The PDK used here is IHP SG13G2 with a modified .lib file: the timing, capacitance and power values were changed, while the .lef, .gds and wire RC files are unchanged. All results below are for the modified .lib, and differ from what the original PDK gives.

$ cat src/rtl/binary_decoder8.sv
// 3-to-8 one-hot decoder with a combinational output and a registered copy.
// The registered copy clears asynchronously to the all-zero "no selection" state.
module binary_decoder8 (
  input  logic       clk,
  input  logic       rst_n,
  input  logic [2:0] d,
  output logic [7:0] y,
  output logic [7:0] y_q
);

  // Unknown codes decode to all-X so a bad select never looks like a valid one.
  function automatic logic [7:0] decode3(input logic [2:0] code);
    logic [7:0] word;
    case (code)
      3'd0:    word = 8'h01;
      3'd1:    word = 8'h02;
      3'd2:    word = 8'h04;
      3'd3:    word = 8'h08;
      3'd4:    word = 8'h10;
      3'd5:    word = 8'h20;
      3'd6:    word = 8'h40;
      3'd7:    word = 8'h80;
      default: word = 8'bxxxx_xxxx;
    endcase
    return word;
  endfunction

  // Combinational decode, independent of clock and reset.
  always_comb begin
    y = decode3(d);
  end

  // Registered copy of the decode.
  always_ff @(posedge clk or negedge rst_n) begin
    if (!rst_n) begin
      y_q <= 8'h00;
    end else begin
      y_q <= y;
    end
  end

endmodule

$ cat config.mk
export PLATFORM = ihp-sg13g2
export DESIGN_NAME = binary_decoder8
export DESIGN_NICKNAME = d
export VERILOG_FILES = /design/src/rtl/binary_decoder8.sv
export SDC_FILE = /design/constraint.sdc
export NUM_CORES = 1
export LEC_CHECK = 0
export BUFFER_PORTS_ARGS = -buffer_cell sg13g2_buf_2
export CORE_AREA = 22 22 85 88
export CTS_CLUSTER_SIZE = 8
export DETAILED_ROUTE_END_ITERATION = 16
export DIE_AREA = 0 0 107 110
export GPL_TIMING_DRIVEN = 0
export LIB_FILES = /design/modified/sg13g2_stdcell_typ_1p20V_25C.lib
export RECOVER_POWER = 25
export SLEW_MARGIN = 20
export SYNTH_ARGS = -nofsm -noshare
export SYNTH_HDL_FRONTEND = slang
export SYNTH_SLANG_ARGS = --single-unit
$ cat constraint.sdc
create_clock -name clk -period 0.8 [get_ports clk]
set_input_delay 0.04 -clock clk [delete_from_list [all_inputs] [get_ports clk]]
set_output_delay 0.04 -clock clk [all_outputs]
set_load 0.03 [all_outputs]
$ cat ihp-sg13g2_excerpts/config.mk
# From ihp-sg13g2/config.mk (excerpt)
# A value set with ?= is a default, which the design's own settings replace.
export DONT_USE_CELLS += \
sg13g2_lgcp_1 \
sg13g2_sighold \
sg13g2_slgcp_1 \
sg13g2_dfrbp_2
export CORE_MARGIN ?= 17.5
export PLACE_DENSITY ?= 0.65
export MIN_ROUTING_LAYER    ?= Metal2
export MAX_ROUTING_LAYER    ?= Metal5
$ cat ihp-sg13g2_excerpts/tech.lef
# From ihp-sg13g2/lef/sg13g2_tech.lef (excerpt)
LAYER Metal1
  TYPE ROUTING ;
  DIRECTION HORIZONTAL ;
  PITCH 0.42 ;
  WIDTH 0.16 ;
END Metal1
LAYER Metal2
  TYPE ROUTING ;
  DIRECTION VERTICAL ;
  PITCH 0.48 ;
  WIDTH 0.20 ;
END Metal2
LAYER Metal3
  TYPE ROUTING ;
  DIRECTION HORIZONTAL ;
  PITCH 0.42 ;
  WIDTH 0.20 ;
END Metal3
LAYER Metal4
  TYPE ROUTING ;
  DIRECTION VERTICAL ;
  PITCH 0.48 ;
  WIDTH 0.20 ;
END Metal4
LAYER Metal5
  TYPE ROUTING ;
  DIRECTION HORIZONTAL ;
  PITCH 0.42 ;
  WIDTH 0.20 ;
END Metal5
# From ihp-sg13g2/lef/sg13g2_stdcell.lef (excerpt)
SITE CoreSite
  CLASS CORE ;
  SIZE 0.48 BY 3.78 ;
END CoreSite
$ cat ihp-sg13g2_excerpts/setRC.tcl
# From ihp-sg13g2/setRC.tcl (excerpt)
# Resistance in kohm and capacitance in pF, per um of wire. Final timing uses extracted values instead.
set_layer_rc -layer Metal2 -resistance 2.53519E-03 -capacitance 1.69121E-04
set_layer_rc -layer Metal3 -resistance 1.54329E-03 -capacitance 1.82832E-04
set_layer_rc -layer Metal4 -resistance 6.31424E-04 -capacitance 1.66454E-04
set_layer_rc -layer Metal5 -resistance 6.84051E-04 -capacitance 8.57431E-05
set_wire_rc -signal -resistance 2.07259E-03 -capacitance 1.73072E-04
set_wire_rc -clock -resistance 2.48603E-03 -capacitance 1.44812E-04
$ cat ihp-sg13g2_excerpts/modified/cells.lib
/* modified .lib: these are not the original PDK's values */
/* An excerpt, not the whole library; the values are the modified ones that the flow read. Cells:
   for some kinds of gate, the type with the most total area after synthesis (run 1). Some cells of
   the worst setup path after synthesis (run 1) are included. Delay tables are given for some arcs
   of that path, cut to the rows and columns near its slews and loads. The other tables are samples,
   cut to their first index points. Other cells, attributes and tables are omitted. */
/* /design/modified/sg13g2_stdcell_typ_1p20V_25C.lib (modified) */
library (sg13g2_stdcell_typ_1p20V_25C) {
  delay_model : table_lookup;
  capacitive_load_unit (1,pf);
  leakage_power_unit : "1pW";
  time_unit : "1ns";
  voltage_unit : "1V";
  input_threshold_pct_fall : 50;
  input_threshold_pct_rise : 50;
  nom_voltage : 1.2;
  output_threshold_pct_fall : 50;
  output_threshold_pct_rise : 50;
  slew_lower_threshold_pct_fall : 20;
  slew_lower_threshold_pct_rise : 20;
  slew_upper_threshold_pct_fall : 80;
  slew_upper_threshold_pct_rise : 80;
  power_lut_template (POWER_7x7ds1) {
    variable_1 : input_transition_time;
    variable_2 : total_output_net_capacitance;
  }
  lu_table_template (TIMING_DELAY_7x7ds1) {
    variable_1 : input_net_transition;
    variable_2 : total_output_net_capacitance;
  }
  power_lut_template (passive_POWER_7x1ds1) {
    variable_1 : input_transition_time;
  }
  cell (sg13g2_and2_1) {
    area : 9.072;
    cell_leakage_power : 258.707;
    pin (X) {
      direction : "output";
      function : "(A*B)";
      timing () {
        related_pin : "A";
        timing_sense : positive_unate;
        timing_type : combinational;
        cell_rise (TIMING_DELAY_7x7ds1) {
          index_1 ("0.0186, 0.0966, 0.174");
          index_2 ("0.001, 0.0234, 0.039");
          values ( \
            "0.0729272, 0.14859, 0.196664", \
            "0.108336, 0.18507, 0.233059", \
            "0.131572, 0.209215, 0.257453" \
          );
        }
      }
      internal_power () {
        related_pin : "B";
        rise_power (POWER_7x7ds1) {
          index_1 ("0.0186, 0.0966, 0.174");
          index_2 ("0.001, 0.0234");
          values ( \
            "0.00699273, 0.00735288", \
            "0.00677211, 0.00709452", \
            "0.00673192, 0.00700067" \
          );
        }
      }
    }
    pin (A) {
      direction : "input";
      capacitance : 0.00312735;
    }
    pin (B) {
      direction : "input";
      capacitance : 0.00311943;
    }
  }
  cell (sg13g2_dfrbpq_1) {
    area : 48.9888;
    cell_leakage_power : 627.935;
    pin (Q) {
      direction : "output";
      function : "IQ";
      timing () {
        related_pin : "CLK";
        timing_sense : non_unate;
        timing_type : rising_edge;
        cell_rise (TIMING_DELAY_7x7ds1) {
          index_1 ("0.0186, 0.0966, 0.174");
          index_2 ("0.001, 0.0234");
          values ( \
            "0.171943, 0.243712", \
            "0.213271, 0.285672", \
            "0.241507, 0.313775" \
          );
        }
      }
    }
    pin (CLK) {
      direction : "input";
      capacitance : 0.00279738;
      internal_power () {
        rise_power (passive_POWER_7x1ds1) {
          index_1 ("0.0186, 0.0966");
          values ( \
            "0.00784323, 0.00756895" \
          );
        }
      }
    }
    pin (D) {
      direction : "input";
      capacitance : 0.00143382;
    }
    pin (RESET_B) {
      direction : "input";
      capacitance : 0.00513753;
    }
    ff (IQ,IQN) {
      clear : "RESET_B'";
      clocked_on : "CLK";
      next_state : "D";
    }
  }
  cell (sg13g2_inv_1) {
    area : 5.4432;
    cell_leakage_power : 126.006;
    pin (Y) {
      direction : "output";
      function : "!(A)";
      timing () {
        related_pin : "A";
        timing_sense : negative_unate;
        timing_type : combinational;
        cell_fall (TIMING_DELAY_7x7ds1) {
          index_1 ("0.0186, 0.0966");
          index_2 ("0.001, 0.0234");
          values ( \
            "0.0204803, 0.0743126", \
            "0.0408747, 0.121385" \
          );
        }
      }
    }
    pin (A) {
      direction : "input";
      capacitance : 0.00329757;
    }
  }
  cell (sg13g2_nor3_1) {
    area : 9.072;
    cell_leakage_power : 127.413;
    pin (Y) {
      direction : "output";
      function : "!(A+B+C)";
      timing () {
        related_pin : "C";
        timing_sense : negative_unate;
        timing_type : combinational;
        cell_rise (TIMING_DELAY_7x7ds1) {
          index_1 ("0.0186, 0.0966, 0.174");
          index_2 ("0.0234, 0.039");
          values ( \
            "0.197045, 0.302238", \
            "0.219696, 0.325302", \
            "0.243048, 0.348413" \
          );
        }
      }
      internal_power () {
        related_pin : "C";
        rise_power (POWER_7x7ds1) {
          index_1 ("0.0186, 0.0966, 0.174");
          index_2 ("0.001, 0.0234");
          values ( \
            "0.00297115, 0.00329798", \
            "0.00283613, 0.0030834", \
            "0.00295392, 0.00302762" \
          );
        }
      }
    }
    pin (A) {
      direction : "input";
      capacitance : 0.00325186;
    }
    pin (B) {
      direction : "input";
      capacitance : 0.00326404;
    }
    pin (C) {
      direction : "input";
      capacitance : 0.00313066;
    }
  }
}
(results with the modified .lib)
The excerpt's cells in the synthesized netlist (run 1).
Cells by type: dfrbpq_1 (count 8, area 391.9 µm²); and2_1 (count 4, area 36.3 µm²); nor3_1 (count 4, area 36.3 µm²); inv_1 (count 3, area 16.3 µm²); types not in the excerpt (1) (count 2, area 25.4 µm²); total (count 21, area 506.2 µm²).

Slew, load and delay along the worst setup path after synthesis (run 1). OpenSTA, ideal clock, no wires.

Path kind: in2reg. Input arrival: 0.0400 ns.

Arcs: inv_1 (arc A->Y, edge in and out rise->fall, input slew 0.0000 ns, fanout 4, load 0.0123 pF, arc delay 0.0395 ns, output arrival 0.0795 ns); nor3_1 (arc C->Y, edge in and out fall->rise, input slew 0.0407 ns, fanout 2, load 0.0314 pF, arc delay 0.2576 ns, output arrival 0.3371 ns).

Data arrival time: 0.3371 ns. Required time: 0.5638 ns. Setup slack: 0.2267 ns.

(results with the modified .lib)
==> impl_metrics.ini, run 1 <==
[die]
coreArea_um2 = 4040
initial_utilization_pct = 12.5
io_pins = 21
rows = 17
nWellTaps = 0
fp.dieW_um = 107
fp.dieH_um = 110
die-area_um2 = 11800

[critical_path]
slowest_delay_ns = 0.20
critical-path-slowest-cell = dfrbpq_1
crit_family = flip-flops
endpoint_kind = output pin
cp_cell_sequence = buf_2
worstSetupStartpointType = flip-flop
crit_type = reg -> out
critPathRequiredTime_ns = 0.76
arrival_ns = 0.48
crit_fanout = 1
worst-path-buf-inv = 1

[yosys]
yosys_warnings = 1
netlist_area_um2 = 506
synth_seq_area_share_pct = 77.4
synth_compound_area_share_pct = 0
synth-simple-area-share_pct = 19.4
yosys-mux-area-fraction_pct = 0
ys_top_cells_by_area = dfrbpq_1 (77%), and2_1 (7.2%), nor3_1 (7.2%), nor2b_2 (5.0%), inv_1 (3.2%)
synth_xor_area_share_pct = 0
yosysTopAreaCell = dfrbpq_1
synth_top_area_share_pct = 77.4
syn-instance-count = 21
syn-num-nets = 26
syn_area_per_cell_um2 = 24.1
synth_comb_area_leader = simple AND/OR/NAND/NOR gates
synth_seq_cells = 8
ys_types = 5

[route]
drc_errors = 0
drt_first_pass_iters = 3
wl_per_cell_um = 29.9
wl_um = 1320
viasPerCell = 5.00
via_count = 220
postRouteAntennaNets = 0
detail_route.iter0.violations = 6

[global_routing]
grt_overflow = 0
grt_max_degree = 9
antenna_found_initial = 0
first_global_vias = 268
grt_use_total_pct = 1.69
grt_pass1_wl_um = 1900

[clocking]
cts_resized = 0
cts_hold_buf = 0
root_buffer = buf_2
cts_max_level = 1
clockBufferDepth = 2
cts_setup_buffers = 0
cts_sinks = 8
cts.reportedPaths.clkPinSlew_ns = 0.05
tritoncts = built
numCtsBuffers = 3

[place]
place_inst = 41
place_hpwl_um = 1150
io_buffers = 20
gp_congestion = 0.518
placedInstanceArea_um2 = 688

[pwr]
clkPwrFrac_pct = 24.6
power.total_uw = 637
p_seq_share_pct = 62.3
p_comb_share_pct = 13.2
p_int_uw = 500
netSwitchingFraction_pct = 21.4
power_density_nw_per_um2 = 893
p_leak_uw = 0.385
p_switching_uw = 136
vdd_drop_max_mv = 2.40

[outcome]
status = complete, no violations

[cells_and_area]
final_cell_mix = buf_2 (22), dfrbpq_1 (8), and2_1 (4), nor3_1 (4), inv_1 (3)
design_area_um2 = 713
largest_reg_flops = 8
n_antenna_cell = 0
fin_nets = 51
regMostFlops = y_q
syn_to_final_growth_pct = 40.9
layoutNonFillerInstCount = 44
final_layout_size_suffix_gt1_share_pct = 54.5
final_common_cell = buf_2
nFillCells = 305
largestRegisters = y_q: 8 flops
final_util_pct = 17.6

[timing]
setup_viol = 0
period_needed_ns = 0.521
slew_violations = 0
min_period_over_period_pct = 65.1
fin_setup_tns_ns = 0
drv_fanout = 0
fmax_mhz = 1920
grt_setup_unrepaired = no
slew_headroom_pct = 90.9
worst_pin_slew_ns = 0.228
finalHoldViolCount = 0

[job]
maxCapViolCount = 0

[hold_path]
hp-class = in -> reg
-- cell usage after synthesis --
cell / count
nor3_1: 4
and2_1: 4
nor2b_2: 2
dfrbpq_1: 8
inv_1: 3
-- power groups by stage --
stage | clock, uW | sequential, uW | combinational (uW)
final | 156 | 396 | 83.9
after global routing | 174 | 397 | 91.5
after CTS | 161 | 396 | 87.5
after detailed placement | 0 | 402 | 87.5
after global placement | 0 | 402 | 86.4
after floorplan | 0 | 416 | 28.0
-- layout make-up --
type | instances | area (um2) | share of cell area, %
Sequential cell | 8 | 392 | 55.0
Timing Repair Buffer | 20 | 180 | 25.2
Multi-Input combinational cell | 10 | 98.0 | 13.7
Clock buffer | 3 | 27.2 | 3.82
Inverter | 3 | 16.3 | 2.29
-- path summary, 6_finish.rpt --
check                                  from                to  slack (ns)  depth (start not counted)
worst max-delay path       y_q[0]$_DFF_PN0_            y_q[0]        0.28                          1
worst min-delay path                   d[2]  y_q[0]$_DFF_PN0_        0.03                          2
max in group asynchronous             rst_n  y_q[5]$_DFF_PN0_        0.52                          1
min in group asynchronous             rst_n  y_q[0]$_DFF_PN0_        0.25                          1
-- stage by stage --
step	setup slack, ns	hold WS [ns]
3_5_place_dp	0.289	0.203
5_1_grt	0.234	0.0241
4_1_cts	0.265	0.0265
2_1_floorplan	0.227	0.141
6_report	0.279	0.0312
3_3_place_gp	0.300	0.203
-- layer usage --
| metal | global-route usage, % | vias to the layer above | wire length, um |
|---|---|---|---|
| Metal1 | - | 118 | - |
| Metal2 | 4.21 | 102 | 640 |
| Metal3 | 2.71 | 0 | 677 |
| Metal4 | 0 | 0 | 0 |
| Metal5 | 0 | - | 0 |
-- cell families after synthesis --
kind of cell | Yosys count
AND/OR/NAND/NOR | 10
buffers and inverters | 3
flip-flops | 8
(Power assumes the default switching activity.)
==> run 2: changes to the inputs <==
--- a/config.mk
+++ b/config.mk
@@ -5,6 +5,7 @@
 export SDC_FILE = /design/constraint.sdc
 export NUM_CORES = 1
 export LEC_CHECK = 0
+export ABC_AREA = 1
 export BUFFER_PORTS_ARGS = -buffer_cell sg13g2_buf_2
 export CORE_AREA = 22 22 85 88
 export CTS_CLUSTER_SIZE = 8
(results with the modified .lib)
==> impl_metrics.ini, run 2 <==
[clocking]
clockBufferDepth = 2
cts_setup_buffers = 0
cts_hold_buf = 0
root_buffer = buf_2
cts_resized = 0
cts.reportedPaths.clkPinSlew_ns = 0.04
cts_sinks = 8
tritoncts = built
numCtsBuffers = 3
cts_max_level = 1

[yosys]
syn-num-nets = 25
synth_top_area_share_pct = 76.1
netlist_area_um2 = 515
synth_commonest_cells = dfrbpq_1 (8), nor3_1 (4), inv_4 (2), nor2_1 (2), nor3_2 (2)
synth.most_common_cell = dfrbpq_1
synth_seq_area_share_pct = 76.1
syn_area_per_cell_um2 = 25.8
synthFlopType = dfrbpq_1
yosysTopAreaCell = dfrbpq_1
synth_seq_cells = 8
syn-instance-count = 20
yosys_warnings = 1
ys_top_cells_by_area = dfrbpq_1 (76%), nor3_1 (7.0%), nor3_2 (6.3%), inv_4 (4.2%), nor2_1 (2.8%)
ys_types = 7

[global_routing]
grt_overflow = 0
antenna_found_initial = 0
grt_max_degree = 9
grt_pass1_wl_um = 1850
first_global_vias = 239
grt_use_total_pct = 1.69

[pwr]
vdd_drop_max_mv = 1.87
power_density_nw_per_um2 = 877
p_leak_uw = 0.389

[route]
wl_um = 1300
via_count = 207
wl_metal4_um = 0
wl_per_cell_um = 30.1
metal2Wirelength_um = 744
top_layer = Metal3
drt_first_pass_iters = 2
postRouteAntennaNets = 0
drc_errors = 0
route.metal3.wl_um = 550
detail_route.iter0.violations = 4
viasPerCell = 4.81

[die]
fp.dieW_um = 107
io_pins = 21
rows = 17
nWellTaps = 0
die-area_um2 = 11800
coreArea_um2 = 4040
fp.dieH_um = 110
initial_utilization_pct = 12.8

[place]
gp_congestion = 0.520
place_inst = 40
io_buffers = 20
dp_worst_setup_slack_ns = 0.317
place_hpwl_um = 1150

[critical_path]
critical-path-slowest-cell = dfrbpq_1
critPathRequiredTime_ns = 0.76
crit_family = flip-flops
arrival_ns = 0.47
endpoint_kind = output pin
crit_type = reg -> out
cp_cell_sequence = buf_2
worstSetupStartpointType = flip-flop
worst-path-buf-inv = 1
crit_fanout = 1
slowest_delay_ns = 0.20

[timing]
drv_fanout = 0
worst_pin_slew_ns = 0.214
setup_viol = 0
fin_setup_tns_ns = 0
whs_ns = 0.0608
fmax_mhz = 1940
slew_violations = 0
slew_headroom_pct = 91.5
period_needed_ns = 0.515
min_period_over_period_pct = 64.4
finalHoldViolCount = 0
grt_setup_unrepaired = no
postLayoutSetupSlackWorst_ns = 0.285

[cells_and_area]
largestRegisters = y_q: 8 flops
final_cell_mix = buf_2 (22), dfrbpq_1 (8), nor3_1 (4)
largest_reg_flops = 8
final_common_cell = buf_2
n_antenna_cell = 0
nFillCells = 299
ff_latch_area_um2 = 392
layoutNonFillerInstCount = 43
final_layout_size_suffix_gt1_share_pct = 65.1
regMostFlops = y_q
fin_nets = 50
syn_to_final_growth_pct = 40.1
multi_input_area_um2 = 94.3

[hold_path]
hp-start = d[2]
hold-path-cell-count = 2
hold_end = y_q[2]$_DFF_PN0_
hp-class = in -> reg

[outcome]
status = complete, no violations

[job]
maxCapViolCount = 0
## run 2: cell count changes in the layout (fill, tap and decap cells not counted), moves of 2 or more
cell / change
inv_1: -3
inv_4: +2
nor3_2: +2
and2_1: -4
nor2b_2: -2
nor2_1: +2
## run 2: layout make-up
cell class                      count  share of cell area [%]
Sequential cell                     8                    54.3
Timing Repair Buffer               20                    24.9
Inverter                            3                    4.02
Multi-Input combinational cell      9                    13.1
Clock buffer                        3                    3.77
## run 2: cells by family after synthesis
logic type / after synthesis / synth area share [%]
and+or+nand+nor: 9 / 18.3
DFF: 8 / 76.1
buffers and inverters: 3 / 5.63
## run 2: routing by layer
metal   GRT usage (%)  vias to the layer above
Metal1              -                      118
Metal4              0                        0
Metal5              0                        -
Metal3           2.29                        0
Metal2           4.74                       89
## run 2: where the power goes
part	switching, uW	internal [uW]	total [uW]
Combinational	59.6	25.6	85.2
Sequential	1.91	395	397
Clock	73.5	77.4	151
Total	135	498	633
## run 2: worst max path at each step
| stage | startpoint | slack (ns) | depth (start not counted) | to |
|---|---|---|---|---|
| after floorplan | d[1] | 0.25 | 2 | y_q[2]$_DFF_PN0_ |
| after global placement | d[0] | 0.32 | 4 | y[1] |
| after detailed placement | d[0] | 0.32 | 3 | y[0] |
| after CTS | y_q[7]$_DFF_PN0_ | 0.27 | 1 | y_q[7] |
| after global routing | y_q[7]$_DFF_PN0_ | 0.23 | 1 | y_q[7] |
| final | y_q[1]$_DFF_PN0_ | 0.29 | 1 | y_q[1] |
## run 2: metrics by stage
step | instance area [um2] | total power (uW) | util, %
global placement | 697 | 489 | 17.2
detailed placement | 697 | 490 | 17.2
floorplan | 515 | 442 | -
finish | 722 | 633 | 17.9
global route | 722 | 663 | 17.9
CTS | 724 | 641 | 17.9
